<file path="config.mk">
export PLATFORM = ihp-sg13g2
export DESIGN_NAME = rob_commit_queue
export DESIGN_NICKNAME = d
export VERILOG_FILES = /design/src/rtl/i2oi_pkg.sv /design/src/rtl/rob_wb_arbiter.sv /design/src/rtl/rob_commit_queue.sv
export SDC_FILE = /design/constraint.sdc
export NUM_CORES = 1
export LEC_CHECK = 0
export BUFFER_PORTS_ARGS = -buffer_cell sg13g2_buf_2
export CAP_MARGIN = 20
export CORE_ASPECT_RATIO = 0.5
export CORE_UTILIZATION = 44
export CTS_CLUSTER_DIAMETER = 60
export DETAILED_ROUTE_END_ITERATION = 8
export GPL_TIMING_DRIVEN = 1
export PLACE_DENSITY = 0.65
export REMOVE_ABC_BUFFERS = 1
export SLEW_MARGIN = 20
export SYNTH_ARGS = -nofsm -noshare
export SYNTH_HDL_FRONTEND = slang
export SYNTH_SLANG_ARGS = --single-unit
</file>
<file path="constraint.sdc">
create_clock -name clk -period 1.6 [get_ports clk]
set_input_delay 0.08 -clock clk [delete_from_list [all_inputs] [get_ports clk]]
set_output_delay 0.08 -clock clk [all_outputs]
set_load 0.01 [all_outputs]
</file>
<file path="src/rtl/i2oi_pkg.sv">
// Shared definitions for the I2OI core: default datapath widths and the
// reorder-buffer entry layout seen by tools and debug views at those widths.
package i2oi_pkg;

    localparam int DATA_W_DEF = 32;
    localparam int REG_W_DEF  = 5;

    // One reorder-buffer slot at the default core widths.
    typedef struct packed {
        logic                  valid;
        logic                  done;
        logic                  regwrite;
        logic                  store;
        logic [REG_W_DEF-1:0]  rd;
        logic [DATA_W_DEF-1:0] data;
    } rob_entry_t;

endpackage

</file>
<file path="src/rtl/rob_wb_arbiter.sv">
// Per-entry writeback selection: for every ROB index, reports whether any
// writeback port targets it this cycle and which result to take. When more
// than one port names the same tag, the lowest-numbered port wins.
module rob_wb_arbiter
    import i2oi_pkg::*;
#(
    parameter int DEPTH  = 8,
    parameter int DATA_W = DATA_W_DEF,
    parameter int NUM_WB = 2,
    parameter int TAG_W  = $clog2(DEPTH)
) (
    input  logic [NUM_WB-1:0]        wb_valid,
    input  logic [NUM_WB*TAG_W-1:0]  wb_tag,
    input  logic [NUM_WB*DATA_W-1:0] wb_data,
    output logic [DEPTH-1:0]         hit,
    output logic [DEPTH*DATA_W-1:0]  hit_data
);

    logic match_s;

    // Scan ports from highest to lowest so the lowest index is written last and wins.
    always_comb begin
        hit      = '0;
        hit_data = '0;
        match_s  = 1'b0;
        for (int e = 0; e < DEPTH; e++) begin
            for (int i = NUM_WB - 1; i >= 0; i--) begin
                match_s = wb_valid[i] && (wb_tag[i*TAG_W +: TAG_W] == TAG_W'(e));
                hit[e]  = hit[e] | match_s;
                hit_data[e*DATA_W +: DATA_W] = match_s ? wb_data[i*DATA_W +: DATA_W]
                                                       : hit_data[e*DATA_W +: DATA_W];
            end
        end
    end

endmodule

</file>
<file path="src/rtl/rob_commit_queue.sv">
// Reorder buffer: in-order allocation at Issue, out-of-order completion over
// NUM_WB writeback ports, in-order retirement at Commit. Pointers carry one
// extra wrap bit so full/empty and occupancy fall out of plain subtraction.
module rob_commit_queue
    import i2oi_pkg::*;
#(
    parameter int  DEPTH  = 8,
    parameter int  DATA_W = DATA_W_DEF,
    parameter int  REG_W  = REG_W_DEF,
    parameter int  NUM_WB = 2,
    localparam int TAG_W  = $clog2(DEPTH)
) (
    input  logic                     clk,
    input  logic                     rst,
    input  logic                     flush,
    input  logic                     alloc_valid,
    output logic                     alloc_ready,
    input  logic [REG_W-1:0]         alloc_rd,
    input  logic                     alloc_regwrite,
    input  logic                     alloc_store,
    output logic [TAG_W-1:0]         alloc_tag,
    input  logic [NUM_WB-1:0]        wb_valid,
    input  logic [NUM_WB*TAG_W-1:0]  wb_tag,
    input  logic [NUM_WB*DATA_W-1:0] wb_data,
    output logic                     commit_valid,
    input  logic                     commit_ready,
    output logic [REG_W-1:0]         commit_rd,
    output logic                     commit_regwrite,
    output logic                     commit_store,
    output logic [DATA_W-1:0]        commit_data,
    output logic [TAG_W:0]           count
);

    // Slot layout follows rob_entry_t but tracks this instance's widths.
    typedef struct packed {
        logic              valid;
        logic              done;
        logic              regwrite;
        logic              store;
        logic [REG_W-1:0]  rd;
        logic [DATA_W-1:0] data;
    } rob_slot_t;

    localparam logic [TAG_W:0] PTR_ONE = {{TAG_W{1'b0}}, 1'b1};

    rob_slot_t              entry_r [DEPTH];
    logic [TAG_W:0]         head_r;
    logic [TAG_W:0]         tail_r;

    logic [TAG_W-1:0]       head_idx_s;
    logic [TAG_W-1:0]       tail_idx_s;
    logic                   full_s;
    logic                   alloc_fire_s;
    logic                   retire_fire_s;
    logic                   commit_valid_s;
    rob_slot_t              head_entry_s;
    logic [DEPTH-1:0]       wb_hit_s;
    logic [DEPTH*DATA_W-1:0] wb_sel_data_s;

    rob_wb_arbiter #(
        .DEPTH  (DEPTH),
        .DATA_W (DATA_W),
        .NUM_WB (NUM_WB),
        .TAG_W  (TAG_W)
    ) u_wb_arbiter (
        .wb_valid (wb_valid),
        .wb_tag   (wb_tag),
        .wb_data  (wb_data),
        .hit      (wb_hit_s),
        .hit_data (wb_sel_data_s)
    );

    assign head_idx_s = head_r[TAG_W-1:0];
    assign tail_idx_s = tail_r[TAG_W-1:0];

    // Same slot index with opposite wrap bits means every slot is occupied.
    assign full_s = (head_idx_s == tail_idx_s) && (head_r[TAG_W] != tail_r[TAG_W]);

    // Readiness uses registered fullness only: a retire does not free a slot
    // for allocation until the following cycle.
    assign alloc_ready   = ~full_s;
    assign alloc_tag     = tail_idx_s;
    assign alloc_fire_s  = alloc_valid & ~full_s;

    assign head_entry_s   = entry_r[head_idx_s];
    assign commit_valid_s = head_entry_s.valid & head_entry_s.done;
    assign retire_fire_s  = commit_valid_s & commit_ready;

    assign commit_valid    = commit_valid_s;
    assign commit_rd       = head_entry_s.rd;
    assign commit_data     = head_entry_s.data;
    assign commit_regwrite = commit_valid_s & head_entry_s.regwrite;
    assign commit_store    = commit_valid_s & head_entry_s.store;

    assign count = tail_r - head_r;

    // Head/tail pointers: flush returns both to zero, otherwise each advances on its own fire.
    always_ff @(posedge clk or negedge rst) begin
        if (!rst) begin
            head_r <= '0;
            tail_r <= '0;
        end else if (flush) begin
            head_r <= '0;
            tail_r <= '0;
        end else begin
            if (alloc_fire_s) begin
                tail_r <= tail_r + PTR_ONE;
            end
            if (retire_fire_s) begin
                head_r <= head_r + PTR_ONE;
            end
        end
    end

    // Entry storage: writeback marks live entries done, retire frees the head,
    // allocation claims the tail slot and overrides any writeback aimed at it.
    always_ff @(posedge clk or negedge rst) begin
        if (!rst) begin
            for (int e = 0; e < DEPTH; e++) begin
                entry_r[e] <= '0;
            end
        end else if (flush) begin
            for (int e = 0; e < DEPTH; e++) begin
                entry_r[e].valid <= 1'b0;
                entry_r[e].done  <= 1'b0;
            end
        end else begin
            for (int e = 0; e < DEPTH; e++) begin
                if (wb_hit_s[e] && entry_r[e].valid &&
                    !(alloc_fire_s && (tail_idx_s == TAG_W'(e)))) begin
                    entry_r[e].done <= 1'b1;
                    entry_r[e].data <= wb_sel_data_s[e*DATA_W +: DATA_W];
                end
            end
            if (retire_fire_s) begin
                entry_r[head_idx_s].valid <= 1'b0;
                entry_r[head_idx_s].done  <= 1'b0;
            end
            if (alloc_fire_s) begin
                entry_r[tail_idx_s] <= '{valid:    1'b1,
                                         done:     1'b0,
                                         regwrite: alloc_regwrite,
                                         store:    alloc_store,
                                         rd:       alloc_rd,
                                         data:     '0};
            end
        end
    end

endmodule

</file>
Word level (Yosys, flattened, before mapping)
Cells that the tools add are included.

storage, ports and cells
  register bits = 336
  bits of input ports = 84
  output and inout port bits = 48
  word-level logic and storage cells = 227

cells by class
  add/sub/neg operators = 3
  order comparisons = 4
  eq/ne operators = 23
  mux-type cells = 75
  bitwise logic cells = 16
  reductions and logical operators = 56

operator list
  operator                                                              number
  32-bit 2-to-1 mux                                                     32
  328-bit bitwise mux                                                   3
  328-bit 2-to-1 mux                                                    3
  41-bit demux with 3-bit select                                        3
  41-bit 2-to-1 mux                                                     4
  41-bit binary-select mux with 3-bit select                            1
  1-bit logical AND                                                     43
  40-bit 2-to-1 mux                                                     1
  3-bit == test, second input constant                                  12
  3-bit by 2-bit == test with 1-bit output, second input constant       6
  1-bit 2-to-1 mux                                                      16
  2-bit 2-to-1 mux                                                      8
  4-bit 2-to-1 mux                                                      4
  3-bit by 1-bit == test with 1-bit output, second input constant       3
  3-bit logical NOT                                                     3
  4-bit by 1-bit adder with 4-bit output, second input constant         2
  4-bit >= comparator, second input constant                            2
  1-bit logical NOT                                                     8
  4-bit by 1-bit < comparator with 1-bit output, second input constant  2
  3-bit inverter with 4-bit output                                      2
  1-bit OR                                                              8
  1-bit bitwise AND                                                     5
  2-bit nonzero test                                                    2
  4-bit subtractor                                                      1
  3 further kinds                                                       3

Logic depth before layout (Yosys ltp)
Gate-level depths: netlist of run 1.

  depth in word-level cells = 16
  mapped depth = 10
  gate-level depth less buffers = 6

Cells and area by module
A second synthesis of run 1 with hierarchy kept.

second synthesis, totals
  cell total of the unflattened synthesis = 2,501
  area total of the unflattened synthesis = 40,155.8 um^2

by module, submodules not included
  module            instances  cells an instance  area an instance (um^2)  seq. area each (um^2)
  rob_commit_queue  1          1,807              31,542.9                 16,460.2
  rob_wb_arbiter    1          694                8,613.0                  0.0

Worst setup path after synthesis of run 1
No wires, ideal clock.

  path type = register -> register
  from = register tail_r[0]
  to = register entry_r[196] (netlist name)
  library setup time = 122 ps
  arrival time = 1,235 ps
  data required time = 1,478 ps
  path slack = 243 ps
  cell stages (with the launch flop) = 10
  buffers on the path = 4
  period minus slack after synthesis = 1,357 ps
  cells stage by stage = dfrbpq_1 > buf_8 > xor2_1 > nor4_2 > inv_8 > buf_8 > nand3_1 > buf_8 > buf_16 > mux2_1

on the way
  elaborated cells between the ends (all ways) = 12
  classes of those cells = 2 x order compare; 1 x eq/ne; 4 x mux; 3 x bitwise; 2 x reduce/logical

RTL lines
  item                            line                     text
  start: declaration              rob_commit_queue.sv:48   logic [TAG_W:0] tail_r;
  start signal: assignment        rob_commit_queue.sv:107  tail_r <= tail_r + PTR_ONE;
  3-bit == test                   rob_commit_queue.sv:77   assign full_s = (head_idx_s == tail_idx_s) && (head_r[TAG_W] != tail_r[TAG_W]);
  1-bit logical AND               rob_commit_queue.sv:77
  1-bit inverter                  n/a
  net alloc_ready                 rob_commit_queue.sv:17   output logic alloc_ready,
  1-bit bitwise AND               rob_commit_queue.sv:83   assign alloc_fire_s = alloc_valid & ~full_s;
  328-bit 2-to-1 mux              rob_commit_queue.sv:139  if (alloc_fire_s) begin
  end signal: indexed assignment  rob_commit_queue.sv:140  entry_r[tail_idx_s] <= '{valid: 1'b1,
  end: declaration                rob_commit_queue.sv:46   rob_slot_t entry_r [DEPTH];

The timed path passes the listed nets, and every way through them passes these cells.
A chain may end at the register's enable or synchronous reset.

Final worst setup path of run 1
  from = register head_r[1]
  to = register entry_r[112] (netlist name)

on the way
  cells in the longest elaborated chain, start to end = 15
  elaborated cells between the ends (all ways) = 23
  classes of those cells = 1 x eq/ne; 13 x mux; 5 x bitwise; 4 x reduce/logical

ends and longest elaborated chain
  item                      line                     text
  start: declaration        rob_commit_queue.sv:47   logic [TAG_W:0] head_r;
  start signal: assignment  rob_commit_queue.sv:110  head_r <= head_r + PTR_ONE;
  3-bit == test             rob_commit_queue.sv:77
  1-bit logical AND         rob_commit_queue.sv:77
  1-bit inverter            rob_commit_queue.sv:83
  1-bit bitwise AND         rob_commit_queue.sv:83
  1-bit logical AND         rob_commit_queue.sv:130  !(alloc_fire_s && (tail_idx_s == TAG_W'(e)))) begin
  1-bit logical NOT         rob_commit_queue.sv:130
  1-bit logical AND         rob_commit_queue.sv:129  if (wb_hit_s[e] && entry_r[e].valid &&
  32-bit 2-to-1 mux         rob_commit_queue.sv:129
  32-bit 2-to-1 mux         rob_commit_queue.sv:122  end else if (flush) begin
  328-bit bitwise mux       rob_commit_queue.sv:136  entry_r[head_idx_s].valid <= 1'b0;
  328-bit bitwise mux       rob_commit_queue.sv:137  entry_r[head_idx_s].done <= 1'b0;
  328-bit 2-to-1 mux        rob_commit_queue.sv:135  if (retire_fire_s) begin
  328-bit 2-to-1 mux        rob_commit_queue.sv:122
  328-bit bitwise mux       rob_commit_queue.sv:140
  328-bit 2-to-1 mux (*)    rob_commit_queue.sv:139

Every way passes the cells marked *; elsewhere a longest branch is shown, timed or not. The select of a mux whose other input is x is not followed.

==> impl_results.md, run 1 <==
- DR vias: 17.0k
- Cells after Synth: between 2k and 2.5k
- Clk sinks: roughly 340
- H-tree levels: 3
- Mux cell area share after synthesis: 0.209
- Fin Setup TNS: 0 ns
- Simple-gate portion of the synthesized area: 0.183
- Metal3 Wirelength: roughly 47000 µm
- Dominant synthesized flop cell: dfrbpq_1
- Clk root buf: buf_16
- Routed wire length on Metal4: slightly above 4000 µm
- Routability cong.: roughly 0.49
- Startpoint Class: register
- Leakage: between 2000 and 3000 nW
- Max Clock Skew: approximately 0.0088 ns
- Vias in the first global route: between 15k and 20k
- Remaining Overflow, GRT: 0
- Fraction of layout cells with a size suffix above 1: 0.187
- CTS tree: done
- Final ANT Viol Nets: 0
- Xor and xnor area share after synthesis: 0.00378
- Max incr delay on CP: ~0.20 ns
- Most common cell after layout, fill and taps aside: mux2_1
- ANT cells: 0
- Post-synthesis compound-gate area fraction: 0.0673
- Max FO, Critical Path: 8
- Most frequent cells in the layout: 364 x mux2_1, 333 x dfrbpq_1, 274 x nor2_1
- Chip height: between 200 and 250 µm
- Via density per instance: around 7.0
- Cell Chain, Critical Path: xor2_1 -> nor4_2 -> buf_4 -> inv_8 -> buf_2 -> nand3_1 -> buf_8 -> buf_8 -> buf_2 -> nand3_1 -> o21ai_1
- Area grow syn2layout: 10.6%
- Worst path top cell family by delay: buffers and inverters
- Min-delay worst type: primary input to register
- Max Slew Vio Count: 0
- Syn Area/Cell: 17.9 µm²
- Fmax: 646 MHz
- Least-Margin Pin Slew: 0.415 ns
- DR iter-0 viols: 1215
- Die area: roughly 0.11 mm²
- CP Class: register to register
- Sequential element share of the synthesized area: 0.428
- Yosys warning count: 1
- Synthesized area: a little under 0.04 mm²
- Initial antenna violation count: 0
- Dpl cells: around 2.4k
- DRT Wirelength: 96300 µm
- Cell variety after synth: 39
- Final #Nets: about 2.5k
- Worst skew pair latency: roughly 0.28 ns
- Reg area: 0.0165 mm²
- Post-route cell area: between 0.04 and 0.05 mm²
- Crit end category: register
- Fin crit period: around 1.5 ns
- Final Cycle Share: 0.968
- DRC errors left: 0
- Metal2 WL: 45300 µm
- Total Routing Usage GR: 0.112
- # fillers: around 4.8k
- Buf+Inv Stages, Crit Path: 6
- Number of CTS-inserted buffers: 52
- Largest family of logic cells by synthesized area: multiplexers
- Core Region: around 0.085 mm²
- Avg WL per Cell: between 30 and 40 µm
- Peak supply drop: 6.37 mV
- Initial Utilization: 0.451
- Bufs on Longest Clock Path: 3
- Non-Filler Instances: 2445
- Final hold vios: 0
- Outcome: finished, final reports clean
- Pwr Density: between 500 and 600 mW/mm²
- Hpwl dp: 73800 µm
- Clk pin slew, worst setup/hold paths: roughly 0.020 ns
- Die X: around 450 µm
- WP data required: 1.76 ns
- WP data arrival: 1.70 ns
- Max-fanout violation count: 0
- Slowest-stage cell, CP: dfrbpq_2
- Slew headroom: 0.834
- Pre-Repair DR Iteration Count: 5
- Area after DPL: roughly 0.039 mm²
- Max Cap Viol: 0
- WHS: 0.0413 ns
- Row cnt: 54
- First-pass GRT wire length: 141000 µm
- Final-report setup violation count: 0
- FF+latch count, synth: 336
- Top Ports: 132
- Area of the multi-input gates: ~0.018 mm²
- IO Port Bufs: about 130
- Largest net degree at the start of global routing: 9
- N_taps: 0
## worst register-to-register path: stages (launching register included)
cell      delay (ns)
dfrbpq_2        0.20
xor2_1          0.13
nor4_2          0.17
buf_4           0.16
inv_8           0.03
buf_2           0.10
nand3_1         0.09
buf_8           0.13
buf_8           0.09
buf_2           0.15
nand3_1         0.14
o21ai_1         0.06
## flip-flops by register name (all words and copies together), names as in the netlist
register / flops
entry_r: 328
head_r: 4
tail_r: 4
## per-layer routing
metal   share of wire  up-vias  global-route usage
Metal5        0.00075        -                   0
Metal4          0.042       10             0.00429
Metal3           0.49      483               0.199
Metal2           0.47     8199               0.247
Metal1              -     8320                   -
## final cells by class
class / instances / area share
multi-input cells: 1500 / 0.419
flip-flops and latches: 336 / 0.387
repair buffers: 530 / 0.129
clock buffers: 58 / 0.0619
inverters: 18 / 0.00269
clock inverters: 3 / 0.000384
## cell usage after synthesis, drive strengths merged, types with 6 or more instances
library cell	instances	area, µm²
nor2b	26	243
o21ai	149	1350
a22oi	57	618
nand2	129	943
dfrbpq	336	16500
a21o	8	102
nand3	185	1680
and2	36	327
buf	292	4080
inv	18	111
a21oi	52	472
mux4	32	1220
mux2	374	6800
nor3	126	1380
nor2	282	2060
and4	6	87.1
## report_power, final
part / total (W) / switching [W] / internal (W)
Clock: 0.00799 / 0.00272 / 0.00527
Combinational: 0.00172 / 0.000862 / 0.000855
Sequential: 0.0125 / 0.000243 / 0.0122
Total: 0.0222 / 0.00382 / 0.0184
## kinds of logic after synthesis
logic type	after synthesis
and+or+nand+nor	815
muxes	406
DFF	336
buffers and inverters	310
AOI/OAI and AO/OA	269
xor gates and xnor gates	10
## what timing repair did
action	in CTS	in global routing
setup buffers	5	5
pin swaps	4	11
endpoints found under the hold margin	0	1
hold buffers	0	1
resized for setup	55	40
cloned	0	0
endpoints found under the setup margin	68	89
## final timing paths
path	start	to	slack, ns	cells after the start
max	head_r[1]	entry_r[112]	0.05	11
min	flush	entry_r[326]	0.04	2
max reg2reg	head_r[1]	entry_r[112]	0.05	11
min reg2reg	entry_r[154]	entry_r[154]	0.29	2
max in group asynchronous	rst	entry_r[277]	0.74	5
min in group asynchronous	rst	entry_r[95]	0.12	1
## per-stage QoR
step                utilization  power (W)  setup slack (ns)
floorplan                     -     0.0135             -2.27
global placement          0.461     0.0142            -0.204
detailed placement        0.461     0.0142            -0.228
CTS                       0.495     0.0221           -0.0197
global route              0.499     0.0227          -0.00279
finish                    0.499     0.0222            0.0517
No activity file was read; power rests on OpenSTA's default activity.
==> run 2, diff against run 1 <==
CTS_BUF_LIST = sg13g2_buf_4 sg13g2_buf_8 sg13g2_buf_16   (was unset)
SYNTH_HIERARCHICAL = 1   (was unset)
==> impl_results.md, run 2 <==
- Outcome: finished, final reports clean (unchanged)
- Combinational fraction of design power: 0.066 (was 0.077)
- Syn Area/Cell: 16.1 µm² (was 17.9 µm²)
- Max incr delay on CP: 0.22 ns (was 0.20 ns)
- Final hold vios: 0 (unchanged)
- Cell variety after synth: 35 (was 39)
- Max FO, Critical Path: 8 (unchanged)
- Peak supply drop: 10.0 mV (was 6.37 mV)
- Cell Chain, Critical Path: buf_8 -> buf_1 -> nor2_2 -> a221oi_1 -> buf_1 -> a221oi_1 -> buf_2 -> nand3_1 -> a21o_1 (was xor2_1 -> nor4_2 -> buf_4 -> inv_8 -> buf_2 -> nand3_1 -> buf_8 -> buf_8 -> buf_2 -> nand3_1 -> o21ai_1)
- Leakage: 3090 nW (was 2960 nW)
- Initial Utilization: 0.445 (was 0.451)
- Largest net degree at the start of global routing: 9 (unchanged)
- Vias in the first global route: 20.1k (was 17.8k)
- ANT cells: 0 (unchanged)
- Least-Margin Pin Slew: 0.443 ns (was 0.415 ns)
- CTS tree: done (unchanged)
- Worst skew pair latency: 0.28 ns (about the same)
- Dominant synthesized flop cell: dfrbpq_1 (unchanged)
- Synth top area share: 0.410 (was 0.428)
- # fillers: 5127 (was 4769)
- Number of CTS-inserted buffers: 54 (was 52)
- DRT Wirelength: 109000 µm (was 96300 µm)
- Top-count cell post-synth: nand2_1 (was mux2_1)
- Max Cap Viol: 0 (unchanged)
- Pwr Density: 463 mW/mm² (was 522 mW/mm²)
- Biggest register: entry_r (unchanged)
- Routability cong.: 0.505 (was 0.492)
- Int Power: 0.0174 W (was 0.0184 W)
- Yosys warning count: 4 (was 1)
- Die area: 0.115 mm² (was 0.111 mm²)
- Flop pwr share: 0.551 (was 0.562)
- Startpoint Class: register (unchanged)
- Slowest-stage cell, CP: dfrbpq_2 (unchanged)
- Chip height: 249 µm (was 244 µm)
- Via density per instance: 7.03 (was 6.96)
- Total Routing Usage GR: 0.119 (was 0.112)
- WP data required: 1.76 ns (about the same)
- Clk root buf: buf_16 (unchanged)
- Core Region: 0.0903 mm² (was 0.0852 mm²)
- Pre-Repair DR Iteration Count: 5 (unchanged)
- Synthesized area: 0.0402 mm² (was 0.0384 mm²)
- Clk sinks: 336 (unchanged)
- Initial antenna violation count: 0 (unchanged)
- Crit end category: register (unchanged)
- Area contributors post-synth: dfrbpq_1 41%, mux2_1 16%, nand2_1 8.2% (was dfrbpq_1 43%, mux2_1 17%, nor2_1 5.3%)
- RSZ-0062 raised after global routing: yes
- Final Cycle Share: 0.978 (was 0.968)
- Avg WL per Cell: 37.7 µm (was 39.4 µm)
- First-pass GRT wire length: 158000 µm (was 141000 µm)
- Slew headroom: 0.823 (was 0.834)
- Die X: 462 µm (was 453 µm)
- Clk pwr share: 0.383 (was 0.360)
- Cells after Synth: 2501 (was 2146)
- Max Slew Vio Count: 0 (unchanged)
- Max reg flops: 328 (unchanged)
- Switch Pwr: 0.00370 W (was 0.00382 W)
- H-tree levels: 3 (unchanged)
- DR iter-0 viols: 1381 (was 1215)
- Top Ports: 132 (unchanged)
- Most frequent cells in the layout: 453 x nand2_1, 353 x mux2_1, 333 x dfrbpq_1 (was 364 x mux2_1, 333 x dfrbpq_1, 274 x nor2_1)
- Dpl ws: -0.00541 ns (was -0.228 ns)
- Most common cell after layout, fill and taps aside: nand2_1 (was mux2_1)
- FF+latch count, synth: 336 (unchanged)
- Max-fanout violation count: 0 (unchanged)
- Fraction of layout cells with a size suffix above 1: 0.150 (was 0.187)
- Remaining Overflow, GRT: 0 (unchanged)
- Fmax: 639 MHz (was 646 MHz)
- IO Port Bufs: 131 (unchanged)
- DRC errors left: 0 (unchanged)
- Row cnt: 56 (was 54)
- DR vias: 20.3k (was 17.0k)
- Min-delay worst type: primary input to register (unchanged)
- Fin crit period: 1.56 ns (was 1.55 ns)
- Sequential element share of the synthesized area: 0.410 (was 0.428)
- Hpwl dp: 83600 µm (was 73800 µm)
- Area grow syn2layout: 13.6% (was 10.6%)
- Bufs on Longest Clock Path: 3 (unchanged)
- Largest registers: entry_r: 328 flops, head_r: 4 flops, tail_r: 4 flops (unchanged)
- CP Class: register to register (unchanged)
- Final #Nets: 2965 (was 2522)
- N_taps: 0 (unchanged)
- Sw frac: 0.175 (was 0.172)
- Util after Layout: 0.505 (was 0.499)
- Clk pin slew, worst setup/hold paths: 0.03 ns (was 0.02 ns)
- Final ANT Viol Nets: 0 (unchanged)
- Max Clock Skew: 0.00612 ns (was 0.00875 ns)
- WP data arrival: 1.72 ns (was 1.70 ns)
- Final-report setup violation count: 0 (unchanged)
- Final WS setup: 0.0352 ns (was 0.0517 ns)
- Synth area leader: dfrbpq_1 (unchanged)
- Top cells by count, synth: 453 x nand2_1, 354 x mux2_1, 336 x dfrbpq_1, 225 x nor3_1, 219 x a21oi_1 (was 364 x mux2_1, 336 x dfrbpq_1, 278 x nor2_1, 185 x nand3_1, 149 x o21ai_1)
-- run 2: worst max-delay path, delay by kind of cell, from the launching register on --
family,cells,cell delay (ns)
DFF,1,0.22
and+or+nand+nor,2,0.28
buffers and inverters,4,0.47
AOI/OAI and AO/OA,3,0.47
-- run 2: final cells by class --
class / instances / area, µm² / share of cell area
clock buffers: 59 / 2630 / 0.0577
multi-input cells: 1742 / 19300 / 0.423
repair buffers: 632 / 6550 / 0.144
flip-flops and latches: 336 / 16500 / 0.361
inverters: 115 / 630 / 0.0138
clock inverters: 8 / 61.7 / 0.00135
-- run 2: worst paths after layout --
| kind | start | to | slack (ns) | cells past startpoint |
|---|---|---|---|---|
| max | head_r[0] | entry_r[327] | 0.04 | 9 |
| min in group asynchronous | rst | entry_r[324] | 0.23 | 2 |
| min reg2reg | entry_r[172] | entry_r[172] | 0.29 | 2 |
| min | alloc_rd[1] | entry_r[115] | 0.05 | 2 |
| max in group asynchronous | rst | entry_r[203] | 0.88 | 4 |
| max reg2reg | head_r[0] | entry_r[327] | 0.04 | 9 |
-- run 2: through the flow --
| stage | total power [W] | instance area, µm² | instances | setup TNS [ns] | hold WS, ns |
|---|---|---|---|---|---|
| finish | 0.0211 | 45600 | 2892 | 0 | 0.0540 |
| global route | 0.0215 | 45600 | 2892 | -0.116 | 0.0159 |
| CTS | 0.0210 | 45200 | 2877 | 0 | 0.0109 |
| detailed placement | 0.0131 | 42200 | 2807 | -0.00541 | 0.272 |
| global placement | 0.0130 | 42200 | 2805 | 0 | 0.270 |
| floorplan | 0.0124 | 36300 | 2193 | -731.49 | 0.133 |
-- run 2: power by group through the flow --
stage          Combinational [W]  Clock [W]  Sequential (W)
2_1_floorplan           0.000675          0          0.0117
3_3_place_gp             0.00132          0          0.0117
3_5_place_dp             0.00135          0          0.0117
4_1_cts                  0.00135    0.00804          0.0116
5_1_grt                  0.00148    0.00835          0.0117
6_report                 0.00139    0.00809          0.0116
-- run 2: what timing repair did --
action	CTS	global route
hold endpoints to repair	3	0
hold buffers	1	0
setup buffers	2	15
pin swaps	6	13
setup endpoints to repair	43	118
resized for setup	73	47
-- run 2: cell families after synthesis --
kind of cell | synth area share
buffers and inverters | 0.111
DFF | 0.410
AOI/OAI and AO/OA | 0.112
muxes | 0.180
and+or+nand+nor | 0.183
xor gates and xnor gates | 0.00434
-- run 2: per-layer routing --
layer	up-vias	wire length [µm]	GRT usage	share of wire
Metal4	29	4980	0.00295	0.046
Metal1	9647	-	-	-
Metal3	766	52600	0.207	0.48
Metal5	-	363	0.00109	0.0033
Metal2	9877	51100	0.270	0.47
